This run uses the ASAP7 PDK with modified .lib files. The gates' delay, capacitance and power values were changed, so the results differ from those of the original ASAP7. The other PDK files (.lef, .gds, wire RC) are unchanged.

## config.mk

```make
export PLATFORM = asap7
export DESIGN_NAME = apb_master
export DESIGN_NICKNAME = d
export VERILOG_FILES = /design/src/rtl/apb_master.sv
export SDC_FILE = /design/constraint.sdc
export NUM_CORES = 1
export LEC_CHECK = 0
export BC_NLDM_LIB_FILES = /design/modified/asap7sc7p5t_AO_RVT_FF_nldm_211120.lib /design/modified/asap7sc7p5t_INVBUF_RVT_FF_nldm_220122.lib /design/modified/asap7sc7p5t_OA_RVT_FF_nldm_211120.lib /design/modified/asap7sc7p5t_SIMPLE_RVT_FF_nldm_211120.lib /design/modified/asap7sc7p5t_SEQ_RVT_FF_nldm_220123.lib
export BUFFER_PORTS_ARGS = -buffer_cell BUFx2_ASAP7_75t_R
export CORE_ASPECT_RATIO = 1.75
export CORE_MARGIN = 1.5
export CORE_UTILIZATION = 53
export CORNER = BC
export CTS_CLUSTER_SIZE = 40
export DETAILED_ROUTE_END_ITERATION = 16
export GPL_TIMING_DRIVEN = 0
export PLACE_DENSITY_LB_ADDON = 0.1
export SLEW_MARGIN = 40
export SYNTH_ARGS = -nofsm -noshare
export SYNTH_HDL_FRONTEND = slang
export SYNTH_SLANG_ARGS = --single-unit
```

## constraint.sdc

```tcl
# times in ps, capacitances in fF
create_clock -name PCLK -period 390 [get_ports PCLK]
set_input_delay 39 -clock PCLK [delete_from_list [all_inputs] [get_ports PCLK]]
set_output_delay 39 -clock PCLK [all_outputs]
set_load 0.5 [all_outputs]
```

## src/rtl/apb_master.sv

```systemverilog
// APB master bridge: takes one load/store request at a time from the core,
// decodes it onto one of four APB slaves and returns a one-cycle completion.
module apb_master #(
    parameter int unsigned TIMEOUT = 16
) (
    input  logic        PCLK,
    input  logic        PRESET,

    input  logic        transfer,
    input  logic        write,
    input  logic [31:0] addr,
    input  logic [31:0] wdata,
    output logic [31:0] rdata,
    output logic        ready,
    output logic        err,

    output logic [31:0] PADDR,
    output logic [31:0] PWDATA,
    output logic        PWRITE,
    output logic        PENABLE,
    output logic        PSEL0,
    output logic        PSEL1,
    output logic        PSEL2,
    output logic        PSEL3,
    input  logic [31:0] PRDATA0,
    input  logic [31:0] PRDATA1,
    input  logic [31:0] PRDATA2,
    input  logic [31:0] PRDATA3,
    input  logic        PREADY0,
    input  logic        PREADY1,
    input  logic        PREADY2,
    input  logic        PREADY3
);

    typedef enum logic [1:0] {
        IDLE   = 2'd0,
        SETUP  = 2'd1,
        ACCESS = 2'd2
    } state_t;

    localparam logic [7:0] CNT_LAST = 8'(TIMEOUT - 1);

    state_t      state, state_nxt;
    logic [7:0]  cnt, cnt_nxt;

    logic        mapped;
    logic [1:0]  sel;
    logic        req_mapped;
    logic [1:0]  req_sel;

    logic        pready_sel;
    logic [31:0] prdata_sel;

    logic        done;
    logic        done_err;
    logic [31:0] done_rdata;

    logic [3:0]  psel_q, psel_nxt;
    logic        penable_nxt;

    // Slave n owns 0x1000_n000..0x1000_nFFF for n = 0..3
    always_comb begin
        req_mapped = (addr[31:16] == 16'h1000) && (addr[15:14] == 2'b00);
        req_sel    = addr[13:12];
    end

    always_comb begin
        pready_sel = 1'b0;
        prdata_sel = '0;
        unique case (sel)
            2'd0: begin pready_sel = PREADY0; prdata_sel = PRDATA0; end
            2'd1: begin pready_sel = PREADY1; prdata_sel = PRDATA1; end
            2'd2: begin pready_sel = PREADY2; prdata_sel = PRDATA2; end
            2'd3: begin pready_sel = PREADY3; prdata_sel = PRDATA3; end
        endcase
    end

    // State register
    always_ff @(posedge PCLK) begin
        if (PRESET) begin
            state <= IDLE;
            cnt   <= '0;
        end else begin
            state <= state_nxt;
            cnt   <= cnt_nxt;
        end
    end

    // Next-state and completion decode; priority is unmapped, PREADY, timeout
    always_comb begin
        state_nxt  = state;
        cnt_nxt    = cnt;
        done       = 1'b0;
        done_err   = 1'b0;
        done_rdata = '0;
        unique case (state)
            IDLE: begin
                if (transfer) state_nxt = SETUP;
            end
            SETUP: begin
                state_nxt = ACCESS;
                cnt_nxt   = '0;
            end
            ACCESS: begin
                if (!mapped) begin
                    done     = 1'b1;
                    done_err = 1'b1;
                end else if (pready_sel) begin
                    done       = 1'b1;
                    done_rdata = PWRITE ? '0 : prdata_sel;
                end else if (cnt == CNT_LAST) begin
                    done     = 1'b1;
                    done_err = 1'b1;
                end else begin
                    cnt_nxt = cnt + 8'd1;
                end
                if (done) state_nxt = IDLE;
            end
            default: state_nxt = IDLE;
        endcase
    end

    // Output decode from the upcoming state so every APB output is a flop
    always_comb begin
        psel_nxt    = '0;
        penable_nxt = 1'b0;
        unique case (state_nxt)
            SETUP: begin
                if (req_mapped) psel_nxt = 4'b0001 << req_sel;
            end
            ACCESS: begin
                psel_nxt    = psel_q;
                penable_nxt = 1'b1;
            end
            default: ;
        endcase
    end

    always_ff @(posedge PCLK) begin
        if (PRESET) begin
            PADDR   <= '0;
            PWDATA  <= '0;
            PWRITE  <= 1'b0;
            PENABLE <= 1'b0;
            psel_q  <= '0;
            mapped  <= 1'b0;
            sel     <= '0;
            rdata   <= '0;
            ready   <= 1'b0;
            err     <= 1'b0;
        end else begin
            PENABLE <= penable_nxt;
            psel_q  <= psel_nxt;
            ready   <= done;
            if (state == IDLE && transfer) begin
                PADDR  <= addr;
                PWDATA <= wdata;
                PWRITE <= write;
                mapped <= req_mapped;
                sel    <= req_sel;
            end
            if (done) begin
                rdata <= done_rdata;
                err   <= done_err;
            end
        end
    end

    always_comb begin
        PSEL0 = psel_q[0];
        PSEL1 = psel_q[1];
        PSEL2 = psel_q[2];
        PSEL3 = psel_q[3];
    end

endmodule

```

## asap7_excerpts/config.mk

```make
# Excerpt of asap7/config.mk
# A value set with ?= is a default, which the design's own settings replace.
export DONT_USE_CELLS          = *x1p*_ASAP7* *xp*_ASAP7*
export DONT_USE_CELLS          += SDF* ICG*
export PLACE_DENSITY ?= 0.60
export MIN_ROUTING_LAYER       ?= M2
export MIN_CLK_ROUTING_LAYER   ?= M4
export MAX_ROUTING_LAYER       ?= M7
```

## asap7_excerpts/tech.lef

```lef
# Excerpt of asap7/lef/asap7_tech_1x_201209.lef
LAYER M1
  TYPE ROUTING ;
  DIRECTION VERTICAL ;
  PITCH 0.036 ;
  WIDTH 0.018 ;
END M1
LAYER M2
  TYPE ROUTING ;
  DIRECTION HORIZONTAL ;
  WIDTH 0.018 ;
  PITCH 0.045 0.036 ;
END M2
LAYER M3
  TYPE ROUTING ;
  DIRECTION VERTICAL ;
  PITCH 0.036 ;
  WIDTH 0.018 ;
END M3
LAYER M4
  TYPE ROUTING ;
  DIRECTION HORIZONTAL ;
  PITCH 0.048 ;
  WIDTH 0.024 ;
END M4
LAYER M5
  TYPE ROUTING ;
  DIRECTION VERTICAL ;
  PITCH 0.048 ;
  WIDTH 0.024 ;
END M5
LAYER M6
  TYPE ROUTING ;
  DIRECTION HORIZONTAL ;
  PITCH 0.064 ;
  WIDTH 0.032 ;
END M6
LAYER M7
  TYPE ROUTING ;
  DIRECTION VERTICAL ;
  PITCH 0.064 ;
  WIDTH 0.032 ;
  TYPE ROUTING ;
  DIRECTION VERTICAL ;
END M7
# Excerpt of asap7/lef/asap7sc7p5t_28_R_1x_220121a.lef
SITE asap7sc7p5t
  CLASS CORE ;
  SIZE 0.054 BY 0.270 ;
END asap7sc7p5t
```

## asap7_excerpts/setRC.tcl

```tcl
# Excerpt of asap7/setRC.tcl
# Resistance in kohm and capacitance in fF, per um of wire. Final timing uses extracted values instead.
set_layer_rc -layer M2 -resistance 4.62311E-02 -capacitance 1.84542E-01
set_layer_rc -layer M3 -resistance 3.63251E-02 -capacitance 1.53955E-01
set_layer_rc -layer M4 -resistance 2.03083E-02 -capacitance 1.89434E-01
set_layer_rc -layer M5 -resistance 1.93005E-02 -capacitance 1.71593E-01
set_layer_rc -layer M6 -resistance 1.18619E-02 -capacitance 1.76146E-01
set_layer_rc -layer M7 -resistance 1.25311E-02 -capacitance 1.47030E-01
set_wire_rc -signal -resistance 3.23151E-02 -capacitance 1.73323E-01
set_wire_rc -clock -resistance 5.13971E-02 -capacitance 1.44549E-01
```

## asap7_excerpts/modified/cells.lib

```liberty
/* modified .lib: these are not the original PDK's values */
/* Excerpt of the modified library that the flow read. It holds, for a selection of cell families,
   the type with the most total area after synthesis of the first run. It also covers part of the
   worst setup path after layout of the first run. Some of that path's arcs have their delay table,
   with only the index points near the path's slews and loads. Further tables are examples, with
   their first few index points only. Units and nominal conditions, the same in each file, are given
   once. Other cells, attributes and tables are omitted. */
/* /design/modified/asap7sc7p5t_AO_RVT_FF_nldm_211120.lib (modified) */
library (asap7sc7p5t_AO_RVT_FF_nldm_211120) {
  delay_model : table_lookup;
  capacitive_load_unit (1,ff);
  leakage_power_unit : "1pW";
  time_unit : "1ps";
  voltage_unit : "1V";
  input_threshold_pct_fall : 50;
  input_threshold_pct_rise : 50;
  nom_voltage : 0.77;
  output_threshold_pct_fall : 50;
  output_threshold_pct_rise : 50;
  slew_lower_threshold_pct_fall : 10;
  slew_lower_threshold_pct_rise : 10;
  slew_upper_threshold_pct_fall : 90;
  slew_upper_threshold_pct_rise : 90;
  lu_table_template (delay_template_7x7_x1) {
    variable_1 : input_net_transition;
    variable_2 : total_output_net_capacitance;
  }
  cell (AO32x1_ASAP7_75t_R) {
    area : 0.11664;
    leakage_power () {
      value : 40.5247;
    }
    pin (Y) {
      direction : output;
      function : "(A1 * A2 * A3) + (B1 * B2)";
      timing () {
        related_pin : "A1";
        timing_sense : positive_unate;
        timing_type : combinational;
        cell_rise (delay_template_7x7_x1) {
          index_1 ("5, 10");
          index_2 ("0.72, 1.44, 2.88");
          values ( \
            "15.6337, 18.1287, 22.3788", \
            "16.896, 19.3855, 23.643" \
          );
        }
      }
    }
    pin (A1) {
      direction : input;
      capacitance : 0.478102;
    }
    pin (A2) {
      direction : input;
      capacitance : 0.403974;
    }
    pin (A3) {
      direction : input;
      capacitance : 0.445005;
    }
    pin (B1) {
      direction : input;
      capacitance : 0.417882;
    }
    pin (B2) {
      direction : input;
      capacitance : 0.381057;
    }
  }
}
/* /design/modified/asap7sc7p5t_INVBUF_RVT_FF_nldm_220122.lib (modified) */
library (asap7sc7p5t_INVBUF_RVT_FF_nldm_211120) {
  lu_table_template (delay_template_7x7_x1) {
    variable_1 : input_net_transition;
    variable_2 : total_output_net_capacitance;
  }
  cell (BUFx2_ASAP7_75t_R) {
    area : 0.0729;
    leakage_power () {
      value : 77.411;
    }
    pin (Y) {
      direction : output;
      function : "A";
      timing () {
        related_pin : "A";
        timing_sense : positive_unate;
        timing_type : combinational;
        cell_rise (delay_template_7x7_x1) {
          index_1 ("5, 10, 20");
          index_2 ("5.76, 11.52, 23.04");
          values ( \
            "15.0126, 21.0654, 32.9642", \
            "16.2127, 22.2644, 34.1599", \
            "18.3249, 24.3757, 36.2797" \
          );
        }
        cell_fall (delay_template_7x7_x1) {
          index_1 ("10, 20, 40, 80");
          index_2 ("1.44, 2.88, 5.76, 11.52");
          values ( \
            "11.7257, 13.4512, 16.4044, 21.8175", \
            "14.1637, 15.8959, 18.8513, 24.2315", \
            "17.8722, 19.7054, 22.7615, 28.2124", \
            "23.0366, 25.013, 28.1532, 33.755" \
          );
        }
      }
    }
    pin (A) {
      direction : input;
      capacitance : 0.484715;
    }
  }
  cell (INVx1_ASAP7_75t_R) {
    area : 0.04374;
    leakage_power () {
      value : 27.3976;
    }
    pin (Y) {
      direction : output;
      function : "!A";
      timing () {
        related_pin : "A";
        timing_sense : negative_unate;
        timing_type : combinational;
        cell_fall (delay_template_7x7_x1) {
          index_1 ("10, 20");
          index_2 ("1.44, 2.88, 5.76");
          values ( \
            "3.96835, 5.68485, 8.9873", \
            "5.0801, 7.17945, 10.6246" \
          );
        }
      }
    }
    pin (A) {
      direction : input;
      capacitance : 0.786273;
    }
  }
}
/* /design/modified/asap7sc7p5t_OA_RVT_FF_nldm_211120.lib (modified) */
library (asap7sc7p5t_OA_RVT_FF_nldm_211120) {
  lu_table_template (delay_template_7x7_x1) {
    variable_1 : input_net_transition;
    variable_2 : total_output_net_capacitance;
  }
  power_lut_template (power_template_7x7_x1) {
    variable_1 : input_transition_time;
    variable_2 : total_output_net_capacitance;
  }
  cell (OA211x2_ASAP7_75t_R) {
    area : 0.11664;
    leakage_power () {
      value : 65.922;
    }
    pin (Y) {
      direction : output;
      function : "(A1 * B * C) + (A2 * B * C)";
      timing () {
        related_pin : "A1";
        timing_sense : positive_unate;
        timing_type : combinational;
        cell_rise (delay_template_7x7_x1) {
          index_1 ("5, 10");
          index_2 ("1.44, 2.88");
          values ( \
            "12.9705, 14.9031", \
            "13.9217, 15.7902" \
          );
        }
      }
      internal_power () {
        related_pin : "C";
        when : "(!A1 * A2 * B)";
        rise_power (power_template_7x7_x1) {
          index_1 ("5, 10, 20");
          index_2 ("1.44, 2.88");
          values ( \
            "0.181403, 0.186145", \
            "0.179721, 0.184303", \
            "0.177633, 0.181504" \
          );
        }
      }
    }
    pin (A1) {
      direction : input;
      capacitance : 0.503284;
    }
    pin (A2) {
      direction : input;
      capacitance : 0.53049;
    }
    pin (B) {
      direction : input;
      capacitance : 0.406426;
    }
    pin (C) {
      direction : input;
      capacitance : 0.415953;
    }
  }
}
/* /design/modified/asap7sc7p5t_SIMPLE_RVT_FF_nldm_211120.lib (modified) */
library (asap7sc7p5t_SIMPLE_RVT_FF_nldm_250407) {
  lu_table_template (delay_template_7x7) {
    variable_1 : input_net_transition;
    variable_2 : total_output_net_capacitance;
  }
  power_lut_template (power_template_7x7) {
    variable_1 : input_transition_time;
    variable_2 : total_output_net_capacitance;
  }
  cell (AND2x2_ASAP7_75t_R) {
    area : 0.08748;
    cell_leakage_power : 53.0059;
    leakage_power () {
      value : 53.0059;
    }
    pin (Y) {
      direction : output;
      function : "(A * B)";
      timing () {
        related_pin : "A";
        timing_sense : positive_unate;
        timing_type : combinational;
        cell_rise (delay_template_7x7) {
          index_1 ("5, 10");
          index_2 ("1.44, 2.88, 5.76");
          values ( \
            "10.4085, 12.1907, 15.2651", \
            "11.1032, 12.8837, 15.9541" \
          );
        }
      }
    }
    pin (A) {
      direction : input;
      capacitance : 0.52594;
    }
    pin (B) {
      direction : input;
      capacitance : 0.53662;
    }
  }
  cell (NAND2x1_ASAP7_75t_R) {
    area : 0.08748;
    cell_leakage_power : 37.2416;
    leakage_power () {
      value : 37.2416;
    }
    pin (Y) {
      direction : output;
      function : "(!A) + (!B)";
      timing () {
        related_pin : "A";
        timing_sense : negative_unate;
        timing_type : combinational;
        cell_rise (delay_template_7x7) {
          index_1 ("5, 10");
          index_2 ("0.72, 1.44, 2.88");
          values ( \
            "4.65296, 5.85432, 8.18958", \
            "5.63639, 6.84492, 9.19608" \
          );
        }
      }
    }
    pin (A) {
      direction : input;
      capacitance : 1.08977;
    }
    pin (B) {
      direction : input;
      capacitance : 1.09136;
    }
  }
  cell (NOR2x1_ASAP7_75t_R) {
    area : 0.08748;
    cell_leakage_power : 41.7443;
    leakage_power () {
      value : 41.7443;
    }
    pin (Y) {
      direction : output;
      function : "(!A * !B)";
      timing () {
        related_pin : "A";
        timing_sense : negative_unate;
        timing_type : combinational;
        cell_rise (delay_template_7x7) {
          index_1 ("5, 10");
          index_2 ("0.72, 1.44");
          values ( \
            "6.24663, 7.9858", \
            "7.36866, 9.16334" \
          );
        }
      }
    }
    pin (A) {
      direction : input;
      capacitance : 0.936918;
    }
    pin (B) {
      direction : input;
      capacitance : 0.949603;
    }
  }
  cell (OR2x2_ASAP7_75t_R) {
    area : 0.08748;
    cell_leakage_power : 85.4392;
    leakage_power () {
      value : 85.4392;
    }
    pin (Y) {
      direction : output;
      function : "(A) + (B)";
      timing () {
        related_pin : "A";
        timing_sense : positive_unate;
        timing_type : combinational;
        cell_rise (delay_template_7x7) {
          index_1 ("5, 10");
          index_2 ("1.44, 2.88");
          values ( \
            "13.141, 15.3079", \
            "14.5768, 16.7381" \
          );
        }
      }
      internal_power () {
        related_pin : "B";
        rise_power (power_template_7x7) {
          index_1 ("5, 10, 20");
          index_2 ("1.44, 2.88");
          values ( \
            "0.325062, 0.341021", \
            "0.315717, 0.330863", \
            "0.303632, 0.313809" \
          );
        }
      }
    }
    pin (A) {
      direction : input;
      capacitance : 0.660237;
    }
    pin (B) {
      direction : input;
      capacitance : 0.657848;
    }
  }
}
/* /design/modified/asap7sc7p5t_SEQ_RVT_FF_nldm_220123.lib (modified) */
library (asap7sc7p5t_SEQ_RVT_FF_nldm_220123) {
  lu_table_template (delay_template_7x7) {
    variable_1 : input_net_transition;
    variable_2 : total_output_net_capacitance;
  }
  power_lut_template (passive_power_template_7x1) {
    variable_1 : input_transition_time;
  }
  cell (DFFHQNx1_ASAP7_75t_R) {
    area : 0.2916;
    leakage_power () {
      value : 93.4328;
    }
    pin (QN) {
      direction : output;
      function : "IQN";
      timing () {
        related_pin : "CLK";
        timing_sense : non_unate;
        timing_type : rising_edge;
        cell_rise (delay_template_7x7) {
          index_1 ("5, 10, 20");
          index_2 ("1.44, 2.88");
          values ( \
            "19.2848, 22.1171", \
            "20.082, 22.9175", \
            "21.437, 24.2688" \
          );
        }
      }
    }
    pin (CLK) {
      direction : input;
      capacitance : 0.438488;
      internal_power () {
        when : "(!D * !QN)";
        fall_power (passive_power_template_7x1) {
          index_1 ("5, 10");
          values ( \
            "0.613148, 0.608199" \
          );
        }
      }
    }
    pin (D) {
      direction : input;
      capacitance : 0.521934;
    }
    ff (IQN,IQNN) {
      clocked_on : "CLK";
      next_state : "!D";
    }
  }
}
```

The following results are with the modified .lib, not the original.
The excerpt's cells in the synthesized netlist of the first run:

Instances and area
* DFFHQNx1: count 114, area of all instances 33.242 µm²
* OA211x2: count 101, area of all instances 11.781 µm²
* OR2x2: count 93, area of all instances 8.136 µm²
* INVx1: count 180, area of all instances 7.873 µm²
* BUFx2: count 85, area of all instances 6.196 µm²
* AO32x1: count 36, area of all instances 4.199 µm²
* NAND2x1: count 43, area of all instances 3.762 µm²
* AND2x2: count 40, area of all instances 3.499 µm²
* NOR2x1: count 15, area of all instances 1.312 µm²
* types not in the excerpt (18): count 80, area of all instances 7.902 µm²
* all cells: count 787, area of all instances 87.903 µm²

Cell delays on the worst setup path of the routed design of the first run:

With extracted wires. A load is pins plus wire; the timer also models wire resistance, so a delay can differ from the table's value at that load.

* kind: reg-to-output
* clock arrival at the launching flip-flop: 43.2 ps

Arcs
* DFFHQNx1: pins CLK->QN, edges rise->rise, wire delay to the input 0.0 ps, slew at the input 7.9 ps, output load 2.75 fF, cell delay 22.3 ps
* BUFx2: pins A->Y, edges rise->rise, wire delay to the input 0.1 ps, slew at the input 13.2 ps, output load 6.52 fF, cell delay 17.3 ps
* INVx1: pins A->Y, edges rise->fall, wire delay to the input 0.8 ps, slew at the input 18.4 ps, output load 3.86 fF, cell delay 7.9 ps
* BUFx2: pins A->Y, edges fall->fall, wire delay to the input 0.4 ps, slew at the input 11.8 ps, output load 7.35 fF, cell delay 17.1 ps
* BUFx2: pins A->Y, edges fall->fall, wire delay to the input 2.9 ps, slew at the input 20.1 ps, output load 0.88 fF, cell delay 13.5 ps

* data arrival time: 125.5 ps
* required time: 351.0 ps
* path slack: 225.5 ps

The following results are with the modified .lib, not the original.
==> results.md, run 1 <==
* Cell Area, Synth at 87.9 um^2
* Initial cell density of the core at 54.0%
* P&R area growth vs syn at 35.0%
* Fin crit period at 165 ps
* Crit share post-route at 42.2%
* Fmax at 6080 MHz
* Share of layout cells above drive strength 1 at 59.7%
* R2r worst-path depth at 7
* M3 routed WL at 1120 um
* Vias/cell at 6.21
* Cts hold-fix bufs at 0
* CP endpoint kind: primary output
* Vias at 7727
* Wire length on M2 at 793 um
* Setup Total Neg Slack at 0 ps
* H-tree levels at 4
* DR pass1 iterations at 4
* Critical Path Source Type: flip-flop
* Routed len/inst at 1.96 um
* Resize count post-CTS at 0
* Antenna Nets Post-Route at 0
* Pwr dens at 8190 nW/um^2
* Setup violations, final at 0
* GPL Wtd Cong at 0.560
* CP required at 351 ps
* Die Ht at 20.0 um
* Clock Pin Slew Worst Setup and Hold Paths at 8 ps
* CP peak stage delay at 22 ps
* Clk_skew at 2.76 ps
* Clock root cell: BUFx4
* Diodes inserted at 0
* Overall power at 972 uW
* Final Hold Viols at 0
* Crit Path Max Fanout at 10
* Final nets at 1308
* Leakage at 0.0571 uW
* Total length of routed M4 wires at 315 um
* Die Area at 255 um^2
* CP dominant cell by count: BUFx2
* Core footprint at 163 um^2
* Io pins at 304
* Arrival time worst endpoint at 126 ps
* Clk sinks at 114
* Mapped Cells at 787
* Library cells used by synthesis at 27
* Clk Latency, worst-skew pair at 43 ps
* Worst-Margin Slew at 36.9 ps
* TritonCTS clock tree: built
* Register area share after synthesis at 37.8%
* I/O Buffers at 302
* Drt initial violations at 142
* Largest net degree at the start of global routing at 17
* Largest area contributor in the netlist: DFFHQNx1
* DRC violations left at 0
* Max-cap violations at 0
* Total CTS buffers at 17
* Post-synth top area share at 37.8%
* Post-CTS Repair Setup Buffers at 0
* Worst hold path type: in2reg
* Slew headroom at 88.5%
* Status: completed
* CTS Buffer Depth at 2
* GRT Util Overall at 11.4%
* Yosys warns at 1
* #FFs+latches synth at 114
* Final slew viol count at 0
* Top FF cell, synth: DFFHQNx1
* Row count at 62
* Synth top area cells: DFFHQNx1 (38%), OA211x2 (13%), OR2x2 (9.3%)
* DP HPWL at 2010 um
* Vias in the first global route at 7554
* Worst hold path stage count at 2
* CP Class: reg2out
* Total wire length at 2440 um
* Number of fill cells in the layout at 962
* Post-synth ARST share at 0%
* Mapped Avg Cell Area at 0.112 um^2
* Congestion Overflow GR at 0
* Crit-path slowest cell: DFFHQNx1
* Critical Path, Cell by Cell: BUFx2, INVx1, BUFx2, BUFx2
* Unrepaired setup endpoints after global routing: false
* Syn nets at 987
* VDD IR max at 3.07 mV
* First-pass GRT wire length at 3740 um
* Die W at 12.7 um
## synthesized netlist by cell type (all sizes together) (5+ instances only)
master,number
OA211,101
OR2,94
AO32,36
DFFHQN,114
AND3,9
NOR2,15
AO21,38
AND2,40
INV,180
OR3,5
OA21,9
NAND2,43
OR4,5
BUF,89
## power breakdown
group | switching [uW] | internal (uW) | total (uW)
clock | 165 | 185 | 350
sequential | 8.62 | 400 | 409
combinational | 109 | 104 | 213
## worst max-delay path: cells and delay by family (launching register included)
family,cells,cell delay (ps)
buffers and inverters,4,56
DFF,1,22
## final timing paths
check | end | slack, ps | from
min reg2reg | err | 26 | mapped
max reg2reg | psel_q[1] | 233 | cnt[3]
min | PADDR[23] | 14 | addr[23]
max | PADDR[13] | 225 | PADDR[13]
## placed cells by master, fill, tap and decap left out, drive strengths merged
cell	count
AO21	38
OA211	101
DFFHQN	114
NAND2	43
AND4	1
AND3	9
AND2	40
AO32	36
BUF	415
AOI211	1
NAND3	1
INV	187
AO33	1
AND5	1
OR3	5
AO22	1
OA21	9
OR4	5
NOR2	15
AOI21	1
NOR3	1
OR2	94
OA31	1
## through the flow
step                setup slack (ps)  instance area, um^2  utilization (%)  std cells  hold slack [ps]
CTS                              225                  119             72.9       1244             12.6
floorplan                        242                 87.9                -        787             25.0
global route                     219                  119             72.9       1244             11.6
global placement                 229                  114             69.8       1213             25.9
finish                           225                  119             72.9       1244             14.4
detailed placement               229                  114             69.8       1213             25.8
## final cells by class
class,count,area (um^2),share of cell area [%]
Multi-Input combinational cell,404,40.2,33.9
Sequential cell,114,33.2,28.0
Timing Repair Buffer,302,22.0,18.6
Inverter,180,7.87,6.64
Buffer,89,6.60,5.57
Clock buffer,24,4.69,3.96
Tap cell,124,3.62,3.05
Clock inverter,7,0.408,0.344
## sequential cells by signal, summed over array words and instances (netlist names)
register,flops
PADDR,32
PWDATA,32
PWRITE,1
cnt,8
err,1
mapped,1
psel_q,4
rdata,32
ready,1
state,2
## per-layer routing
metal	track usage, %	share of wire (%)
M2	20.6	32
M3	22.6	46
M4	6.58	13
M5	6.38	8.6
M6	0	0
M7	0	0
## logic make-up after synthesis
logic type,after synthesis,synth area share [%]
buf+inv,269,16.5
compound gates,189,23.9
flops,114,37.8
simple gates,215,21.8
Power figures use the tool's default switching activity.
==> run 2, diff against run 1 <==
Settings changed: CORE_UTILIZATION 53 to 49.
Clock period 390 ps to 164 ps, I/O delays scaled along.
The following results are with the modified .lib, not the original.
==> results.md, run 2 (synthesis results as in run 1) <==
* Status: completed (unchanged)
* Commonest cells after routing, fill and taps aside: BUFx2 (401), INVx1 (180), DFFHQNx1 (114) (was BUFx2 (388), INVx1 (180), DFFHQNx1 (114))
* Final Hold Viols at 0 (unchanged)
* Resize count post-CTS at 0 (unchanged)
* Setup violations, final at 0 (unchanged)
* DRC violations left at 0 (unchanged)
* GRT Util Overall at 10.6% (was 11.4%)
* CP required at 202 ps (was 351 ps)
* Routed len/inst at 1.94 um (was 1.96 um)
* Worst path buffer plus inverter count at 2 (was 4)
* Crit-path leading delay family: simple AND/OR/NAND/NOR gates (was buffers and inverters)
* DR pass1 iterations at 4 (unchanged)
* Setup Total Neg Slack at 0 ps (unchanged)
* Core footprint at 177 um^2 (was 163 um^2)
* GPL Wtd Cong at 0.560 (about the same)
* R2R Path End: psel_q[1] (unchanged)
* Clk_skew at 2.47 ps (was 2.76 ps)
* Die Ht at 20.7 um (was 20.0 um)
* Worst-Margin Slew at 36.9 ps (about the same)
* Wire length on M2 at 820 um (was 793 um)
* Vias in the first global route at 7492 (was 7554)
* Diodes inserted at 0 (unchanged)
* Die Area at 272 um^2 (was 255 um^2)
* Worst hold path stage count at 3 (was 2)
* Vias/cell at 6.17 (was 6.21)
* HP Start: addr[1] (was addr[23])
* Largest net degree at the start of global routing at 17 (unchanged)
* Total wire length at 2440 um (unchanged)
* Share of layout cells above drive strength 1 at 60.1% (was 59.7%)
* Final slew viol count at 0 (unchanged)
* CP endpoint kind: flip-flop (was primary output)
* Clk Latency, worst-skew pair at 43 ps (about the same)
* Antenna Nets Post-Route at 0 (unchanged)
* Clock Pin Slew Worst Setup and Hold Paths at 8 ps (about the same)
* Unrepaired setup endpoints after global routing: false (unchanged)
* DP HPWL at 2000 um (was 2010 um)
* Flop pwr share at 42.0% (about the same)
* Initial cell density of the core at 49.6% (was 54.0%)
* I/O Buffers at 302 (unchanged)
* TritonCTS clock tree: built (unchanged)
* VDD IR max at 9.55 mV (was 3.07 mV)
* Leakage at 0.0577 uW (was 0.0571 uW)
* Vias at 7780 (was 7727)
* Layout Utilization at 67.6% (was 72.9%)
* Congestion Overflow GR at 0 (unchanged)
* Clock root cell: BUFx4 (unchanged)
* Total CTS buffers at 17 (unchanged)
* Top Registers: PADDR x32, PWDATA x32, rdata x32 (unchanged)
* Pwr dens at 19300 nW/um^2 (was 8190 nW/um^2)
* CP peak stage delay at 35 ps (was 22 ps)
* First-pass GRT wire length at 3720 um (was 3740 um)
* Total length of routed M4 wires at 300 um (was 315 um)
* Comb pwr share at 22.0% (was 21.9%)
* Reg-to-reg startpoint: cnt[3] (unchanged)
* Die W at 13.1 um (was 12.7 um)
* Clock share of power at 36.0% (about the same)
* Drt initial violations at 151 (was 142)
* Critical Path, Cell by Cell: OR4x2, OA31x2, OA211x2, BUFx6f, OR2x6, AO32x1, BUFx3 (was BUFx2, INVx1, BUFx2, BUFx2)
* Io pins at 304 (unchanged)
* Worst hold path type: in2reg (unchanged)
* M3 routed WL at 1120 um (about the same)
* Fmax at 6320 MHz
* H-tree levels at 4 (unchanged)
* Worst reg-to-reg setup slack at 6 ps (was 233 ps)
* R2r worst-path depth at 7 (unchanged)
* Hold WS at 1.94 ps (was 14.4 ps)
* Worst Setup SP: cnt[3] (was PADDR[13])
* Net Sw Power at 652 uW (was 283 uW)
* Clk sinks at 114 (unchanged)
* Most common cell after layout, fill and taps aside: BUFx2 (unchanged)
* P&R area growth vs syn at 36.3% (was 35.0%)
* Crit-path slowest cell: OR4x2 (was DFFHQNx1)
* Internal at 1660 uW (was 689 uW)
* Slew headroom at 88.5% (about the same)
* Critical Path Source Type: flip-flop (unchanged)
* CP Class: reg2reg (was reg2out)
* Hold Path Sink: PADDR[1] (was PADDR[23])
* Crit share post-route at 96.4%
* Number of fill cells in the layout at 1070 (was 962)
* Row count at 65 (was 62)
* Max-cap violations at 0 (unchanged)
* Final nets at 1320 (was 1308)
* CTS Buffer Depth at 2 (unchanged)
* Fin crit period at 158 ps
* Arrival time worst endpoint at 197 ps (was 126 ps)
* Switching Share at 28.2% (was 29.1%)
* Crit Path Max Fanout at 9 (was 10)
## run 2: changes by cell type in the layout (fill, tap and decap cells not counted), sizes merged
cell  change
BUF      +17
INV       -6
## run 2: stage by stage
step	power (uW)	worst slack (ps)	cell area, um^2	instances
6_report	2310	5.86	120	1261
5_1_grt	2390	2.98	120	1261
3_3_place_gp	1490	10.4	114	1219
2_1_floorplan	1330	15.7	87.9	787
4_1_cts	2330	6.94	119	1256
3_5_place_dp	1500	9.90	114	1219
## run 2: what timing repair did
action / in CTS / in global routing
setup buffers: 0 / 0
hold endpoints to repair: 6 / 5
hold buffers: 7 / 5
## run 2: area by class of cell
class                           instances  area, um^2  area share [%]
Clock inverter                          1      0.0583          0.0487
Buffer                                 89        6.60            5.51
Sequential cell                       114        33.2            27.8
Timing Repair Buffer                  314        22.9            19.1
Clock buffer                           29        5.15            4.30
Tap cell                              130        3.79            3.16
Multi-Input combinational cell        404        40.2            33.5
Inverter                              180        7.87            6.57
## run 2: power groups by stage
stage / registers (uW) / clock network, uW / logic (uW)
global route: 974 / 874 / 543
finish: 972 / 833 / 510
CTS: 973 / 844 / 512
global placement: 989 / 0 / 505
detailed placement: 989 / 0 / 506
floorplan: 987 / 0 / 343
## run 2: tightest hold or removal path, stage by stage
cell and delay, ps:
BUFx2 8, OR2x2 11, OA211x2 10
## run 2: worst max path at each step
stage / to / cells past startpoint
2_1_floorplan: psel_q[0] / 6
3_3_place_gp: psel_q[1] / 7
3_5_place_dp: psel_q[1] / 7
4_1_cts: psel_q[1] / 7
5_1_grt: psel_q[3] / 7
6_report: psel_q[1] / 7
## run 2: routing by layer
layer | vias to the layer above | GRT usage, % | part of all wire (%)
M7 | - | 0 | 0
M6 | 4 | 0 | 0
M5 | 8 | 5.69 | 8.3
M4 | 169 | 5.92 | 12
M3 | 540 | 20.9 | 46
M2 | 3893 | 19.3 | 34
M1 | 3166 | - | -
==> run 3, diff against run 2 <==
Settings changed: CORE_MARGIN 1.5 to unset.
The following results are with the modified .lib, not the original.
==> results.md, run 3 (synthesis results as in run 1) <==
* Status: completed (unchanged)
* Total CTS buffers at 17 (unchanged)
* CTS Buffer Depth at 2 (unchanged)
* TritonCTS clock tree: built (unchanged)
* Worst hold path stage count at 3 (unchanged)
* Clock root cell: BUFx4 (unchanged)
* H-tree levels at 4 (unchanged)
* I/O Buffers at 302 (unchanged)
* Vias in the first global route at 7605 (was 7492)
* HP Start: addr[4] (was addr[1])
* Layout Utilization at 69.7% (was 67.6%)
* Pwr dens at 20500 nW/um^2 (was 19300 nW/um^2)
* Antenna Nets Post-Route at 0 (unchanged)
* DP HPWL at 1860 um (was 2000 um)
* Crit Path Max Fanout at 9 (unchanged)
* Wire length on M2 at 761 um (was 820 um)
* Hold Path Sink: PADDR[4] (was PADDR[1])
* CP Class: reg2reg (unchanged)
* Critical Path Source Type: flip-flop (unchanged)
* Top Registers: PADDR x32, PWDATA x32, rdata x32 (unchanged)
* Largest net degree at the start of global routing at 17 (unchanged)
* GPL Wtd Cong at 0.572 (was 0.560)
* Unrepaired setup endpoints after global routing: false (unchanged)
* DR pass1 iterations at 4 (unchanged)
* Most common cell after layout, fill and taps aside: BUFx2 (unchanged)
* Setup violations, final at 0 (unchanged)
* Clk Latency, worst-skew pair at 44 ps (was 43 ps)
* VDD IR max at 7.96 mV (was 9.55 mV)
* Clk_skew at 2.62 ps (was 2.47 ps)
* Clock Pin Slew Worst Setup and Hold Paths at 8 ps (about the same)
* Internal at 1820 uW (was 1660 uW)
* Final slew viol count at 0 (unchanged)
* CP endpoint kind: flip-flop (unchanged)
* Die Ht at 19.7 um (was 20.7 um)
* Commonest cells after routing, fill and taps aside: BUFx2 (429), INVx1 (180), DFFHQNx1 (114) (was BUFx2 (401), INVx1 (180), DFFHQNx1 (114))
* Fmax at 6320 MHz (about the same)
* Clock share of power at 41.1% (was 36.0%)
* Die Area at 239 um^2 (was 272 um^2)
* Die W at 12.1 um (was 13.1 um)
* Worst-Margin Slew at 36.7 ps (was 36.9 ps)
* Drt initial violations at 145 (was 151)
* Switching Share at 28.1% (was 28.2%)
* Slew headroom at 88.5% (about the same)
* R2R Path End: psel_q[1] (unchanged)
* Vias/cell at 6.06 (was 6.17)
* Vias at 7837 (was 7780)
* Crit share post-route at 96.5% (was 96.4%)
* Congestion Overflow GR at 0 (unchanged)
* Worst reg-to-reg setup slack at 6 ps (about the same)
* First-pass GRT wire length at 3580 um (was 3720 um)
* Total length of routed M4 wires at 285 um (was 300 um)
* GRT Util Overall at 11.7% (was 10.6%)
* Arrival time worst endpoint at 197 ps (about the same)
* Initial cell density of the core at 49.6% (unchanged)
* DRC violations left at 0 (unchanged)
* Number of fill cells in the layout at 1017 (was 1070)
* Fin crit period at 158 ps (about the same)
* Final nets at 1350 (was 1320)
* Flop pwr share at 38.3% (was 42.0%)
* P&R area growth vs syn at 40.5% (was 36.3%)
* Io pins at 304 (unchanged)
* R2r worst-path depth at 7 (unchanged)
* M3 routed WL at 1120 um (about the same)
* CP required at 203 ps (was 202 ps)
* Net Sw Power at 711 uW (was 652 uW)
* Core footprint at 177 um^2 (unchanged)
* Post-CTS Repair Setup Buffers at 0 (unchanged)
* Worst hold path type: in2reg (unchanged)
* Reg-to-reg startpoint: cnt[3] (unchanged)
* Routed len/inst at 1.80 um (was 1.94 um)
* Row count at 65 (unchanged)
* Diodes inserted at 0 (unchanged)
* Final Hold Viols at 0 (unchanged)
* Max-cap violations at 0 (unchanged)
* Setup Total Neg Slack at 0 ps (unchanged)
* Leakage at 0.0604 uW (was 0.0577 uW)
* Comb pwr share at 20.6% (was 22.0%)
* Share of layout cells above drive strength 1 at 61.2% (was 60.1%)
* Clk sinks at 114 (unchanged)
* Total wire length at 2330 um (was 2440 um)
[run 3: cell count changes in the layout (fill, tap and decap cells not counted), sizes merged]
cell / before / now
INV: 181 / 185
BUF: 432 / 460
[run 3: metrics by stage]
stage | worst slack, ps | cell area [um^2] | instances | hold slack (ps) | power (uW)
after floorplan | 15.7 | 87.9 | 787 | 24.9 | 1330
final | 5.76 | 123 | 1293 | 2.36 | 2530
after global placement | 10.6 | 114 | 1219 | 26.1 | 1490
after CTS | 8.12 | 121 | 1263 | 0.0791 | 2540
after global routing | 4.02 | 123 | 1293 | -0.119 | 2610
after detailed placement | 11.3 | 114 | 1219 | 26.0 | 1500
[run 3: cell type report]
cell class | instances | area (um^2) | share of cell area, %
plain buffers | 89 | 6.60 | 5.35
repair buffers | 344 | 25.1 | 20.3
inverters | 180 | 7.87 | 6.38
well taps | 130 | 3.79 | 3.07
clock inverters | 5 | 0.350 | 0.283
clock buffers | 27 | 6.37 | 5.16
flip-flops and latches | 114 | 33.2 | 26.9
multi-input cells | 404 | 40.2 | 32.5
[run 3: power groups by stage]
stage               logic [uW]  registers (uW)  clock network (uW)
floorplan                  343             987                   0
global placement           504             989                   0
detailed placement         506             989                   0
CTS                        513             972                1050
global route               554             973                1090
finish                     521             971                1040
[run 3: how the worst max path moves through the flow]
stage | from | endpoint | slack [ps] | cells past startpoint
final | cnt[3] | psel_q[1] | 6 | 7
after global routing | cnt[3] | psel_q[1] | 4 | 7
after CTS | cnt[3] | psel_q[2] | 8 | 7
after detailed placement | cnt[3] | psel_q[0] | 11 | 6
after global placement | cnt[3] | psel_q[0] | 11 | 6
after floorplan | cnt[3] | psel_q[0] | 16 | 6
[run 3: what timing repair did]
item                      in CTS  in global routing
hold buffers                  12                 30
resized for setup              0                  0
hold endpoints to repair      12                 30
[run 3: routing by layer]
metal | global-route usage (%) | vias to the layer above | share of wire (%)
M1 | - | 3228 | -
M2 | 21.9 | 3935 | 33
M3 | 24.0 | 519 | 48
M4 | 5.90 | 155 | 12
M5 | 5.30 | 0 | 6.9
M6 | 0 | 0 | 0
M7 | 0 | - | 0
[run 3: worst max-delay path: stages (launching register included)]
cell and delay (ps):
DFFHQNx1 24, OR4x2 35, OA31x2 13, OA211x2 18, BUFx6f 11, OR2x6 18, AO32x1 21, BUFx3 9
